File: src/rtl/mem_req_ctrl.sv
// Memory request controller: forwards stores, issues loads to a fixed-latency
// read port and returns load data in order through a credit-limited response FIFO.
module mem_req_ctrl #(
   parameter int unsigned RD_LAT    = 49,
   parameter int unsigned TAG_W     = 4,
   parameter int unsigned RSP_DEPTH = 8
) (
   input  logic             clk,
   input  logic             rst,
   input  logic             req_valid_,
   output logic             req_ready_,
   input  logic             req_we_,
   input  logic [15:1]      req_addr_,
   input  logic [15:0]      req_wdata_,
   input  logic [TAG_W-1:0] req_tag_,
   output logic             rsp_valid_,
   input  logic             rsp_ready_,
   output logic [15:0]      rsp_data_,
   output logic [TAG_W-1:0] rsp_tag_,
   output logic [15:1]      raddr0_,
   input  logic [15:0]      rdata0_,
   output logic             wen_,
   output logic [15:1]      waddr_,
   output logic [15:0]      wdata_
);

   localparam int unsigned CW  = $clog2(RSP_DEPTH + 1);
   localparam int unsigned PW  = $clog2(RSP_DEPTH);
   localparam int unsigned EW  = 16 + TAG_W;
   localparam int unsigned DLW = (RD_LAT + 1) * TAG_W;

   logic [CW-1:0]    inflight_q;
   logic [CW-1:0]    count_q;
   logic [CW:0]      outstanding;
   logic             accept;
   logic             load_acc;
   logic             store_acc;
   logic             push;
   logic             pop;
   logic             fifo_full;
   logic             fifo_nempty;
   logic [RD_LAT:0]  dl_vld_q;
   logic [DLW-1:0]   dl_tag_q;
   logic [EW-1:0]    fifo_q [RSP_DEPTH];
   logic [EW-1:0]    head;
   logic [PW-1:0]    wptr_q;
   logic [PW-1:0]    rptr_q;
   logic             wen_q;
   logic [15:1]      waddr_q;
   logic [15:0]      wdata_q;
   logic [15:1]      raddr_q;

   // Credits cover every load not yet handed back, so the FIFO can never overflow.
   assign outstanding = (CW+1)'(inflight_q) + (CW+1)'(count_q);
   assign req_ready_  = !rst && (req_we_ || (outstanding < (CW+1)'(RSP_DEPTH)));
   assign accept      = req_valid_ && req_ready_;
   assign load_acc    = accept && !req_we_;
   assign store_acc   = accept && req_we_;

   assign push        = dl_vld_q[RD_LAT];
   assign fifo_nempty = (count_q != '0);
   assign fifo_full   = (count_q == CW'(RSP_DEPTH));
   assign pop         = fifo_nempty && rsp_ready_;
   assign head        = fifo_q[rptr_q];

   // Load tracking delay line; the last stage lines up with rdata0_.
   always_ff @(posedge clk) begin
      if (rst) begin
         dl_vld_q <= '0;
      end else begin
         dl_vld_q <= (dl_vld_q << 1) | (RD_LAT+1)'(load_acc);
      end
   end

   always_ff @(posedge clk) begin
      dl_tag_q <= (dl_tag_q << TAG_W) | DLW'(req_tag_);
   end

   always_ff @(posedge clk) begin
      if (push && !rst) begin
         fifo_q[wptr_q] <= {rdata0_, dl_tag_q[DLW-1 -: TAG_W]};
      end
   end

   always_ff @(posedge clk) begin
      if (rst) begin
         wptr_q     <= '0;
         rptr_q     <= '0;
         count_q    <= '0;
         inflight_q <= '0;
      end else begin
         assert (!(push && fifo_full));
         if (push) wptr_q <= wptr_q + PW'(1);
         if (pop)  rptr_q <= rptr_q + PW'(1);
         count_q    <= count_q + CW'(push) - CW'(pop);
         inflight_q <= inflight_q + CW'(load_acc) - CW'(push);
      end
   end

   // Memory-side registers: one-cycle write strobe, read address held until the next load.
   always_ff @(posedge clk) begin
      if (rst) begin
         wen_q   <= 1'b0;
         waddr_q <= '0;
         wdata_q <= '0;
         raddr_q <= '0;
      end else begin
         wen_q <= store_acc;
         if (store_acc) begin
            waddr_q <= req_addr_;
            wdata_q <= req_wdata_;
         end
         if (load_acc) raddr_q <= req_addr_;
      end
   end

   // Outputs are forced to zero for the whole time reset is held.
   assign wen_       = wen_q && !rst;
   assign waddr_     = rst ? '0 : waddr_q;
   assign wdata_     = rst ? '0 : wdata_q;
   assign raddr0_    = rst ? '0 : raddr_q;
   assign rsp_valid_ = !rst && fifo_nempty;
   assign rsp_data_  = rsp_valid_ ? head[EW-1 -: 16] : '0;
   assign rsp_tag_   = rsp_valid_ ? head[TAG_W-1:0] : '0;

endmodule

File: config.mk
export PLATFORM = asap7
export DESIGN_NAME = mem_req_ctrl
export DESIGN_NICKNAME = d
export VERILOG_FILES = /design/src/rtl/mem_req_ctrl.sv
export SDC_FILE = /design/constraint.sdc
export NUM_CORES = 1
export LEC_CHECK = 0
export BUFFER_PORTS_ARGS = -buffer_cell BUFx2_ASAP7_75t_R
export CAP_MARGIN = 20
export CORE_AREA = 3 3 26.8 27
export CORNER = BC
export CTS_BUF_LIST = BUFx8_ASAP7_75t_R
export CTS_CLUSTER_DIAMETER = 30
export DETAILED_ROUTE_END_ITERATION = 6
export DIE_AREA = 0 0 29.8 30
export GPL_TIMING_DRIVEN = 0
export HOLD_SLACK_MARGIN = 8.0
export PLACE_DENSITY = 0.67
export SYNTH_ARGS = -nofsm -noshare
export SYNTH_HDL_FRONTEND = slang
export SYNTH_SLANG_ARGS = --single-unit
File: constraint.sdc
# times in ps, capacitances in fF
create_clock -name clk -period 664 [get_ports clk]
set_input_delay 99.6 -clock clk [delete_from_list [all_inputs] [get_ports clk]]
set_output_delay 99.6 -clock clk [all_outputs]
set_load 1 [all_outputs]
* Yosys cells after proc, flatten, opt, wreduce, memory -nomap -nowiden *
Memories as Yosys holds them, arrays and structs flattened. A register that Yosys moved wholly into a read port is not among the register bits.
Cells that the tools add are included.

word-level totals
  register bits = 311
  bits in writable memories = 160
  bits of input ports = 56
  output and inout bits = 69
  word-level logic and storage cells = 42
  memories = 1

cells by class
  add/subtract/negate cells = 7
  order comparisons = 1
  muxes and demuxes = 9
  bitwise operators = 2
  reductions and logical operators = 12

memory list
  memory  words  bits a word  read ports  clocked after memory_dff  write ports  line  text
  fifo_q  8      20           1           1                         1            44    logic [EW-1:0] fifo_q [RSP_DEPTH];

operators with widths
  kind                   number
  $or A200 B4 Y200       1
  $or A50 B1 Y50         1
  $mux W16               2
  $mux W15               2
  $add A4 B1 Y4          2
  $logic_and A1 B1 Y1    8
  $sub A4 B1 Y4          2
  $add A3 B1 Y3 const B  2
  $mux W3                2
  $add A4 B4 Y5          1
  $lt A5 B4 Y1 const B   1
  $mux W4                1
  $reduce_bool A4 Y1     1
  $logic_not A1 Y1       2
  $mux W1                2
  $logic_or A1 B1 Y1     1

* Depth between registers and ports, before layout *
Gate-level depths: netlist (run 1).

  word-level depth = 8
  gate-level depth with buffers = 8
  gate-level depth less buffers = 8

* Worst setup path after synthesis (run 1) *
No wires, ideal clock.

  path kind = input -> output
  start point = input port rst
  end point = output port raddr0_[10] (netlist name)
  data arrival time = 190.4 ps
  data required time = 564.4 ps
  setup slack = 374.0 ps
  stages on the path = 4
  buffers on the path = 3
  cell sequence = BUFx2 -> BUFx2 -> BUFx2 -> NOR2x1

on the way
  longest elaborated chain between the ends = 1

RTL lines
  element          line  text
  start, declared  9     input logic rst,
  $mux W15         121   assign raddr0_ = rst ? '0 : raddr_q;
  end, declared    20    output logic [15:1] raddr0_,

No other way between the ends.

==> results of run 1 <==
[final cells by class]
class | count | area (µm²)
tap | 176 | 5.13
fill | 2650 | 302
clock inverter | 22 | 1.87
clock buffer | 66 | 11.5
timing repair buffer | 124 | 9.04
sequential | 474 | 138
inverter | 330 | 14.4
multi-input combinational | 802 | 75.7
buffer | 92 | 7.01
[stage by stage]
stage | worst slack, ps | hold WS [ps] | utilization | area, µm² | std cells
6_report | 290 | 22.2 | 0.466 | 263 | 2086
5_1_grt | 276 | 21.8 | 0.466 | 263 | 2086
4_1_cts | 286 | 22.4 | 0.466 | 263 | 2086
2_1_floorplan | 374 | 28.2 | - | 235 | 1698
3_3_place_gp | 307 | 28.4 | 0.442 | 250 | 1998
3_5_place_dp | 308 | 28.4 | 0.442 | 250 | 1998
[sequential cells by signal, summed over array words and instances (netlist names), named ones only]
name and flops:
count_q 4, dl_tag_q 200, dl_vld_q 50, fifo_q 160
inflight_q 4, raddr_q 15, rptr_q 3, waddr_q 15
wdata_q 16, wen_q 1, wptr_q 3
[where the power goes]
group / leakage [µW] / total [µW] / switching (µW) / internal, µW
Clock: 0.0110 / 846 / 384 / 462
Sequential: 0.0710 / 1140 / 30.0 / 1110
Combinational: 0.0774 / 303 / 149 / 153
Total: 0.159 / 2290 / 563 / 1730
[cells in the mapped netlist (all sizes together)]
| master | number |
|---|---|
| OR4 | 3 |
| XOR2 | 2 |
| AND4 | 3 |
| OAI21 | 1 |
| OR3 | 62 |
| DFFHQN | 474 |
| OA21 | 84 |
| OR2 | 6 |
| FA | 2 |
| NAND2 | 169 |
| NOR3 | 1 |
| AOI21 | 1 |
| AND5 | 2 |
| BUF | 92 |
| NOR2 | 180 |
| INV | 330 |
| AND3 | 16 |
| XNOR2 | 7 |
| AO211 | 2 |
| AND2 | 24 |
| OA211 | 97 |
| AO21 | 140 |
[kinds of logic (layout without fill, tap and decap cells)]
| group | after synthesis | count (layout) | synth area share |
|---|---|---|---|
| buf+inv | 422 | 634 | 0.0912 |
| fa+ha+maj | 2 | 2 | 0.00173 |
| simple gates | 466 | 466 | 0.174 |
| xor+xnor | 9 | 9 | 0.00613 |
| flops | 474 | 474 | 0.587 |
| compound gates | 325 | 325 | 0.139 |
[routing by layer]
metal	vias to the layer above	wire, µm
M1	5576	-
M2	7096	1710
M3	647	1860
M4	132	603
M5	2	129
M6	0	0
M7	-	0
[critical path: cells and delay by family, from the launching register on]
family	cells	cell delay (ps)
AO/OA/AOI/OAI	3	66
buffers and inverters	3	76
AND/OR/NAND/NOR	1	9
flip-flops	1	50
[worst max-delay path by stage]
stage / startpoint / endpoint / cells after the start
2_1_floorplan: rst / raddr0_[10] / 4
3_3_place_gp: rst / wdata_[6] / 6
3_5_place_dp: rst / wdata_[1] / 6
4_1_cts: flip-flop / rsp_data_[10] / 7
5_1_grt: flip-flop / rsp_data_[9] / 7
6_report: flip-flop / rsp_data_[9] / 7
==> summary by stage, run 1 <==
STA
The hold violation count in the final report is 0. Measured against its own limit, the worst slew margin works out to 0.841. Setup repair after global routing left no endpoint under its margin.

Setup violations remaining at the end of the flow were counted as 0. The accumulated negative setup slack is 0 ps. The total count of max-transition violations in the final report is 0.

The final critical path time including I/O delays and setup is ~370 ps. At the pin with the least slew margin, the transition time is between 50 and 60 ps. Static timing analysis puts the maximum clock frequency at about 2700 MHz.

The clock skew after layout is 6.39 ps. The fraction of the cycle the final worst path needs is 0.564.

Critical path
The kind of end point of the critical path is an output port. The critical path data required time is 564 ps. The startpoint of the lowest-slack register-to-register path is count_q[0]$_SDFF_PP0_. Of all nets on the critical path, the largest fanout is 10. The most prevalent standard cell on the critical path is BUFx2_ASAP7_75t_R. STA puts the critical path data arrival time at around 270 ps.

For this design, the slowest cell found on the critical path is DFFHQNx1_ASAP7_75t_R. The internal reg-to-reg setup slack is 424 ps. The critical path goes through BUFx2 -> BUFx2 -> NAND2x1 -> OA211x2 -> AO21x1 -> OA211x2 -> BUFx2. The category of the worst setup path launch point is a flip-flop. The classification of the worst setup path is reg -> out. The largest stage delay on the critical path is 50 ps. The depth of the worst register-to-register path is 8. In this run the critical register-to-register path is captured at count_q[2]$_SDFF_PP0_.

Power and ir drop
The maximum vdd ir drop is roughly 2.4 mV. The cell leakage power is 0.159 µW. In this run the power density over the cells is between 8000 and 9000 mW/mm². The design draws roughly 2300 µW.

Clock tree
Clock tree synthesis selected as its root buffer the cell BUFx8_ASAP7_75t_R. The number of gates resized after CTS was 0. At the later pin of the worst-skew pair, clock insertion delay measures 69 ps. The CTS tree is built. The number of setup buffers added after CTS is 0. The H-tree was split into 2 levels. The total clock buffers created by CTS is between 50 and 60. Clock-pin slew was measured on the worst setup and hold paths at 13 ps.

The number of hold buffers added after CTS was 0. The tree built by TritonCTS fans out to about 470 sinks. The clock passes through at most 3 buffers.

Synthesis
Ranked by total cell area, the synthesized netlist is headed by DFFHQNx1_ASAP7_75t_R 59%, NOR2x1_ASAP7_75t_R 6.7%, NAND2x1_ASAP7_75t_R 6.2%, INVx1_ASAP7_75t_R 6.1%, AO21x1_ASAP7_75t_R 5.2%. The portion of the post-synthesis area used by sequential elements is 0.587. The library cell occupying the most area in the post-synthesis netlist is DFFHQNx1_ASAP7_75t_R.

For this run, the number of Yosys warnings is 1. Synthesis produced 1698 cells. Counting flops and latches in the post-synthesis netlist gives 474. The post-synthesis cell type count is 26. Summing every instance area after synthesis gives 235 µm². The proportion of netlist area held by the largest area contributor is 0.587. Synthesis produced a netlist with a net count of about 1800. After synthesis, the mean cell area works out to 0.139 µm².

Placed design
The final RePlAce weighted congestion is around 0.55. The placed wire-length estimate is between 3000 and 4000 µm. During placement, the flow inserted port buffers numbering 124.

Cells and area
The repair_antennas step left the layout with diodes totalling 0. In the layout the commonest cells are 474 x DFFHQNx1_ASAP7_75t_R, 342 x INVx1_ASAP7_75t_R, 203 x BUFx2_ASAP7_75t_R. The area added between synthesis and finish is 11.7%. At the end of the flow, the number of nets in the layout was between 1500 and 2000. In the final layout, the share of cells above drive strength 1 is 0.270.

The most common library cell in the layout ignoring fill and taps is DFFHQNx1_ASAP7_75t_R.

Min path
Along the worst hold path, the cell count comes to 1. For hold timing, the worst endpoint is dl_tag_q[42]$_DFF_P_. In this run the most critical hold path is launched from dl_tag_q[38]$_DFF_P_. The path category of the worst min-delay check is reg -> reg.

Route
In this run the remaining antenna-violating nets after routing total 0. The starting DRC count in detailed routing is between 300 and 400. After detailed routing, the total wire length is 4300 µm. In the routed layout, each cell is associated on average with a via count of 6.45. The first-pass iteration count of the detailed router is 6.

The total DRC errors in the routed layout is 0. The detailed router placed 13500 vias in this run. The final routed wire length divided by cell count is 2.06 µm.

Global route
The M3 capacity usage during global routing is 0.107. The number of global-route vias before repair is about 13000. The global routing M2 resource utilization is 0.126. The overall fraction of global-route tracks in use is 0.0576. The maximum number of pins on one net before global-route repair is 18. The residual overflow from global routing is 0.

M2 is the most crowded layer. For this run, global-route usage on M4 was measured as 0.0364. The global-route wire length before repair is 6760 µm.

Die
The die is 30 µm tall. The die covers 894 µm². The core region area is 565 µm².

In this run the horizontal extent of the chip is 29.8 µm. The floorplan has 88 rows. In this run the count of I/O pins placed on the die edge is 125. For this configuration, the core starts out at a cell density of 0.417.

Flow run
The number of maximum-capacitance constraint violations is 0.

Status
The run finished with clean final reports.
(Power assumes the default switching activity.)
==> inputs of run 2 (changes only) <==
==> constraint.sdc (replaced) <==
# times in ps, capacitances in fF
create_clock -name clk -period 380 [get_ports clk]
set_input_delay 57 -clock clk [delete_from_list [all_inputs] [get_ports clk]]
set_output_delay 57 -clock clk [all_outputs]
set_load 1 [all_outputs]
==> run 2 against run 1 <==
- via count rose by 1.9%
- setup slack got worse by 240 ps
- sequential share of layout area fell by 0.72 points
- count of clock-buffer cells in the layout did not move
- flip-flop and latch count did not move
- wire length rose by 1.3%
- critical path depth did not move
==> summary by stage, run 2 (synthesis results as in run 1) <==
Critical path
The category of the worst setup path launch point is a flip-flop. The critical-path maximum fanout is 10. For this run, the slowest stage of the critical path takes 50 ps.

Walking the worst path, the cells encountered are BUFx2 -> BUFx2 -> NAND2x1 -> OA211x2 -> AO21x1 -> OA211x2 -> BUFx2. The startpoint of the lowest-slack register-to-register path is count_q[0]$_SDFF_PP0_. The critical path data required time is 323 ps. STA classifies the critical path endpoint as an output port.

The worst setup path is of the reg -> out kind. The data arrival time of the worst path is about 280 ps. The most numerous cell type found on the critical path is BUFx2_ASAP7_75t_R.

Among all stages on the critical path, the largest delay is contributed by DFFHQNx1_ASAP7_75t_R.

Min path
The worst hold path begins at rdata0_[5]. The path category of the worst min-delay check is in -> reg.

Power and ir drop
The combinational power share is 0.134. The total power per unit cell area is 15100 mW/mm². The share of total power dissipated in the clock network is 0.368.

In this run the static leakage power is 0.162 µW. The internal power of the cells totals 3030 µW. The switching power share of the total is 0.246. IR analysis of the VDD net gives a maximum drop of 4.12 mV. The share of total power dissipated in sequential elements is 0.497. Summed over all nets, the switching power comes to 988 µW.

STA
The hold violation count in the final report is 0. Setup repair after global routing left no endpoint under its margin. The total count of max-transition violations in the final report is 0. The accumulated negative setup slack is 0 ps. In the finished design, the share of the clock period the worst path needs comes to 0.875. Setup violations remaining at the end of the flow were counted as 0. The worst hold margin is 12.4 ps. For the pin with the worst max-slew slack, the measured transition is 51.2 ps. The worst path meets setup with roughly 48 ps of slack. The final critical path time including I/O delays and setup is 332 ps.

For this run, the top clock speed supported by timing is between 3000 and 4000 MHz. In this run the tightest slew margin relative to its limit is 0.840. The clock arrives with 6.30 ps of skew.

Route
The routed layout has about 14000 vias. The post-detailed-route count of antenna-violating nets is 0. The first-pass iteration count of the detailed router is 6. The final routed wire length divided by cell count is 2.04 µm. The starting DRC count in detailed routing is 304. The final wirelength is 4360 µm. Dividing the detail-routed via count by the number of cells gives 6.42. For this run, design rule violations remaining after detail routing come to 0.

Global route
The number of global-route vias before repair came to 13300. The global-route wire length before repair is a little under 7000 µm. Entering global routing, the biggest net connects 18 pins. The overall fraction of global-route tracks in use is 0.0583. The residual overflow from global routing is 0.

Clock tree
CTS placed an instance of BUFx8_ASAP7_75t_R at the clock tree root. The later-pin clock latency in the skew report is approximately 69 ps. The deepest level of the CTS H-tree is 2. The buffer depth of the longest clock path is 3. The post-CTS resize count is 0. The CTS tree is built. The total clock sinks is between 400 and 500. The register clock-pin slew on the reported worst setup and hold paths is 12 ps. Clock tree synthesis inserted a total of between 50 and 60 buffers.

Status
The flow ran to the end, and the final reports show no timing, DRC or antenna violations.

Cells and area
The number of standard cells in the layout, taps in and fillers out is 2136. The most common library cell in the layout ignoring fill and taps is DFFHQNx1_ASAP7_75t_R. In the final layout, the registers with the most flip-flops are dl_tag_q x200, fifo_q x160, dl_vld_q x50.

Counting flops per register, the top entry is dl_tag_q. The number of antenna diodes is 0. The share of final-layout standard cells stronger than drive strength 1 is 0.288. The area added between synthesis and finish is 13.3%. The number of nets in the layout is 1983. The register with the most flip-flops in the layout has 200 of them. The finished layout cell area is 267 µm².

The number of filler cells placed in the layout is 2630. The top cell types in the final layout, fill and taps aside, are 474 x DFFHQNx1_ASAP7_75t_R, 342 x INVx1_ASAP7_75t_R, 253 x BUFx2_ASAP7_75t_R.

Flow run
The number of maximum-capacitance constraint violations is 0.

Placed design
At the end of routability-driven placement, the weighted congestion stood at 0.554. The number of cells after detailed placement is 1998. The count of input and output buffers is roughly 120. The placed wire-length estimate is ~3100 µm.

The cell area after placement is 250 µm². The worst setup timing slack at the placement stage is 109 ps.

Die
Row generation in the floorplan step produced 88 rows. The total area inside the core boundary comes to 565 µm². The starting density of the core is 0.417. The die boundary height is 30 µm. The total I/O pin count is 125. The die is 29.8 µm wide. The area of the die is slightly below 900 µm².
==> run 2: cell types whose count changed in the layout (fill, tap and decap cells not counted), sizes merged <==
cell,delta
BUF,+50
==> run 2: repair_timing <==
action,in CTS,in global routing
endpoints found under the hold margin,50,0
hold buffers,50,0
endpoints found under the setup margin,0,0
setup buffers,0,0
==> run 2: power groups by stage <==
stage	Sequential (µW)	Clock (µW)	Combinational, µW
floorplan	2040	0	414
global placement	2050	0	528
detailed placement	2050	0	531
CTS	2000	1500	544
global route	2000	1560	569
finish	2000	1480	540
==> run 2: worst paths after layout <==
kind                                 end  slack, ps  cells past startpoint
hold / removal    fifo_q[3][9]$_DFFE_PP_         12                      2
hold reg to reg     dl_tag_q[42]$_DFF_P_         23                      1
setup / recovery           rsp_data_[10]         48                      7
setup reg to reg   count_q[2]$_SDFF_PP0_        140                      8
==> run 2: stage by stage <==
step	util	total power (µW)
floorplan	-	2460
global placement	0.442	2580
detailed placement	0.442	2580
CTS	0.472	4040
global route	0.472	4130
finish	0.472	4020
==> run 2: cell type report <==
cell class                 instances  area (µm²)  share of cell area
clock inverter                    22        1.87             0.00700
buffer                            92        7.01              0.0263
timing repair buffer             174        12.7              0.0476
sequential                       474         138               0.518
multi-input combinational        802        75.7               0.284
inverter                         330        14.4              0.0542
tap                              176        5.13              0.0192
clock buffer                      66        11.5              0.0433
==> run 2: critical path: cells and delay by family (launching register included) <==
| family | cells | cell delay [ps] |
|---|---|---|
| DFF | 1 | 50 |
| AOI/OAI and AO/OA | 3 | 66 |
| and+or+nand+nor | 1 | 8 |
| buffers and inverters | 3 | 76 |
==> run 2: routing by layer <==
metal | share of wire | wire [µm] | vias up | global-route usage
M1 | - | - | 5676 | -
M2 | 0.39 | 1710 | 7239 | 0.128
M3 | 0.44 | 1910 | 654 | 0.109
M4 | 0.14 | 599 | 136 | 0.0347
M5 | 0.031 | 136 | 2 | 0.0136
M6 | 0 | 0 | 0 | 0
M7 | 0 | 0 | - | 0
==> inputs of run 3 (changes only) <==
--- a/config.mk
+++ b/config.mk
@@ -15,7 +15,7 @@
 export DIE_AREA = 0 0 29.8 30
 export GPL_TIMING_DRIVEN = 0
 export HOLD_SLACK_MARGIN = 8.0
-export PLACE_DENSITY = 0.67
+export PLACE_DENSITY_LB_ADDON = 0.25
 export SYNTH_ARGS = -nofsm -noshare
 export SYNTH_HDL_FRONTEND = slang
 export SYNTH_SLANG_ARGS = --single-unit
==> run 3 against run 2 <==
- register-to-register slack about the same
- count of clock-buffer cells in the layout up 2
- sequential power about the same
- critical path type unchanged
- critical endpoint is now rsp_data_[11]
- largest power group unchanged
==> summary by stage, run 3 (synthesis results as in run 1) <==
Status
The flow ran to the end, and the final reports show no timing, DRC or antenna violations.

Clock tree
The tree is rooted in a BUFx8_ASAP7_75t_R. The total clock buffers created by CTS is 52. The clock net in this run drives a total of 474 sinks. The number of setup buffers added after CTS is 0. CTS built an H-tree with a depth of 2. TritonCTS built the clock tree. The clock reaches the later pin of the worst-skew pair after 68 ps. After clock tree synthesis, the clock-pin slew on the worst setup and hold paths is around 11 ps.

The clock passes through at most 3 buffers.

Cells and area
The multi-input logic area is between 70 and 80 µm². After the last flow step, the layout net total stands at between 1500 and 2000. 0 antenna diodes ended up in the layout. Leaving out fill and tap cells, the most frequent cells in the layout are 474 x DFFHQNx1_ASAP7_75t_R, 349 x INVx1_ASAP7_75t_R, 252 x BUFx2_ASAP7_75t_R. More flip-flops sit in one register than any other, and that register is dl_tag_q. The library cell used most frequently in the layout, excluding fill and tap cells, is DFFHQNx1_ASAP7_75t_R. The finished layout cell area is roughly 270 µm². In the final layout, the share of cells above drive strength 1 is 0.287.

Across the whole layout, storage elements account for 138 µm². The filler cells instantiated in the layout total 2711. The register with the most flip-flops in the layout has 200 of them. Relative to the synthesized area, the layout overhead comes to 13.3%. In the final layout, the registers with the most flip-flops are dl_tag_q x200, fifo_q x160, dl_vld_q x50.

Route
After detailed routing, the average wire length per cell comes to 2.07 µm. After detailed routing, the wire length on M2 is 1850 µm. The final wirelength is 4440 µm. Detailed routing placed a total of around 1900 µm of wire on M3. The count of nets left with antenna violations once routing finished came out at 0. The post-detailed-route via-to-cell ratio is roughly 6.4. The first detailed-routing pass took 4 iterations. The total length of routed M4 wires is 520 µm. The total via count after detailed routing is 13700.

For this block, the initial DRC count from the detailed router was 300. The total DRC errors in the routed layout is 0.

Die
The core region area is around 560 µm². The width of the die is 29.8 µm. After floorplanning, the core was divided into 88 placement rows.

The area of the die is 894 µm². The die boundary height is roughly 30 µm. The starting density of the core is 0.417. around 130 I/O pins were placed.

Critical path
In this run the worst path has a maximum fanout of 10. The kind of end point of the critical path is an output port. Following the worst setup path forward leads to its endpoint at rsp_data_[11]. In this design, the critical path's most frequently occurring cell is BUFx2_ASAP7_75t_R. The classification of the worst setup path is reg -> out. The startpoint of the lowest-slack register-to-register path is count_q[0]$_SDFF_PP0_. The number of cells on the worst reg-to-reg path is 8. The family with the most delay on the worst path is buffers and inverters. The signal on the critical path passes through BUFx2 -> BUFx2 -> NAND2x1 -> OA211x2 -> AO21x1 -> OA211x2 -> BUFx2. At the worst endpoint, the required time is 323 ps. In this run the critical register-to-register path is captured at count_q[2]$_SDFF_PP0_. In this run the number of cells on the critical path is 7.

The number of buffers and inverters on the critical path is 3. The largest individual stage delay along the critical path comes from the cell DFFHQNx1_ASAP7_75t_R. STA puts the critical path data arrival time at 274 ps. The internal reg-to-reg setup slack is 139 ps. For this run, the slowest stage of the critical path takes 49 ps. The worst setup path is launched from a flip-flop.

Power and ir drop
For this design the static power due to leakage is 0.162 µW. For this design the ratio of total power to cell area is 15100 mW/mm². The total power is 4030 µW. Across the VDD grid, the largest voltage drop is 4.01 mV.

Min path
The tightest min-delay check is of the in -> reg type.

Placed design
The placed wire-length estimate is ~3200 µm. At the placement stage, the worst setup path has a slack of 114 ps. The congestion estimate from routability-driven global placement came to ~0.56. During placement, the flow inserted port buffers numbering 124. The cell area after placement is 250 µm².

STA
The post-layout worst setup margin is 48.6 ps. The hold violation count in the final report is 0. The accumulated negative setup slack is 0 ps. Across the routed clock network, the largest skew measured is 4.68 ps. The fraction of the cycle the final worst path needs is 0.872. Setup repair after global routing left no endpoint under its margin.

The final critical path time including I/O delays and setup is between 300 and 400 ps. Measured against its own limit, the worst slew margin works out to 0.840. Static timing analysis puts the maximum clock frequency at just over 3000 MHz. The total count of max-transition violations in the final report was 0. Setup violations remaining at the end of the flow were counted as 0.

The slew at the pin with the worst max-slew slack is 51.1 ps.

Global route
The global-route wire length before repair is roughly 7000 µm. The residual overflow from global routing is 0. The maximum number of pins on one net before global-route repair is 16. For this run, the total global-route usage over all layers was measured as 0.0586. The number of global-route vias before repair is roughly 13000.

Flow run
Max-cap violations in this run came to 0.
## run 3: repair_timing
item                                    CTS  global route
hold buffers                             49             0
gates resized for setup                   0             0
hold endpoints to repair                 50             0
endpoints found under the setup margin    0             0
## run 3: worst min path at each step
| stage | slack [ps] | from | to | depth (start not counted) |
|---|---|---|---|---|
| global placement | 28 | dl_tag_q[84]$_DFF_P_ | dl_tag_q[88]$_DFF_P_ | 1 |
| detailed placement | 28 | dl_tag_q[154]$_DFF_P_ | dl_tag_q[158]$_DFF_P_ | 1 |
| global route | 8 | req_wdata_[14] | wdata_q[14]$_SDFFE_PP0P_ | 3 |
| CTS | 8 | req_wdata_[6] | wdata_q[6]$_SDFFE_PP0P_ | 3 |
| finish | 13 | rdata0_[15] | fifo_q[1][19]$_DFFE_PP_ | 2 |
| floorplan | 28 | dl_tag_q[96]$_DFF_P_ | dl_tag_q[100]$_DFF_P_ | 1 |
## run 3: metrics by stage
step	cells	hold slack (ps)	utilization
6_report	2141	13.1	0.472
5_1_grt	2141	8.34	0.472
4_1_cts	2141	8.06	0.472
3_5_place_dp	1998	28.4	0.442
3_3_place_gp	1998	28.3	0.442
2_1_floorplan	1698	28.2	-
## run 3: worst register-to-register path: cells and delay by family, from the launching register on
family / cells / stage delay, ps
simple gates: 4 / 88
xor+xnor: 3 / 75
fa+ha+maj: 1 / 17
flops: 1 / 53
## run 3: area by class of cell
| type | count | share of cell area |
|---|---|---|
| clock inverters | 26 | 0.00618 |
| well taps | 176 | 0.0192 |
| flip-flops and latches | 474 | 0.518 |
| inverters | 330 | 0.0542 |
| multi-input cells | 802 | 0.284 |
| repair buffers | 173 | 0.0473 |
| clock buffers | 68 | 0.0446 |
| plain buffers | 92 | 0.0263 |
## run 3: per-layer routing
layer	global-route usage	part of all wire	vias up
M1	-	-	5681
M4	0.0319	0.12	126
M5	0.0158	0.033	4
M7	0	0	-
M3	0.109	0.43	610
M6	0	0	0
M2	0.131	0.42	7314
## run 3: power breakdown
part	switching (µW)	internal (µW)
sequential	52.1	1940
clock	664	825
combinational	265	276
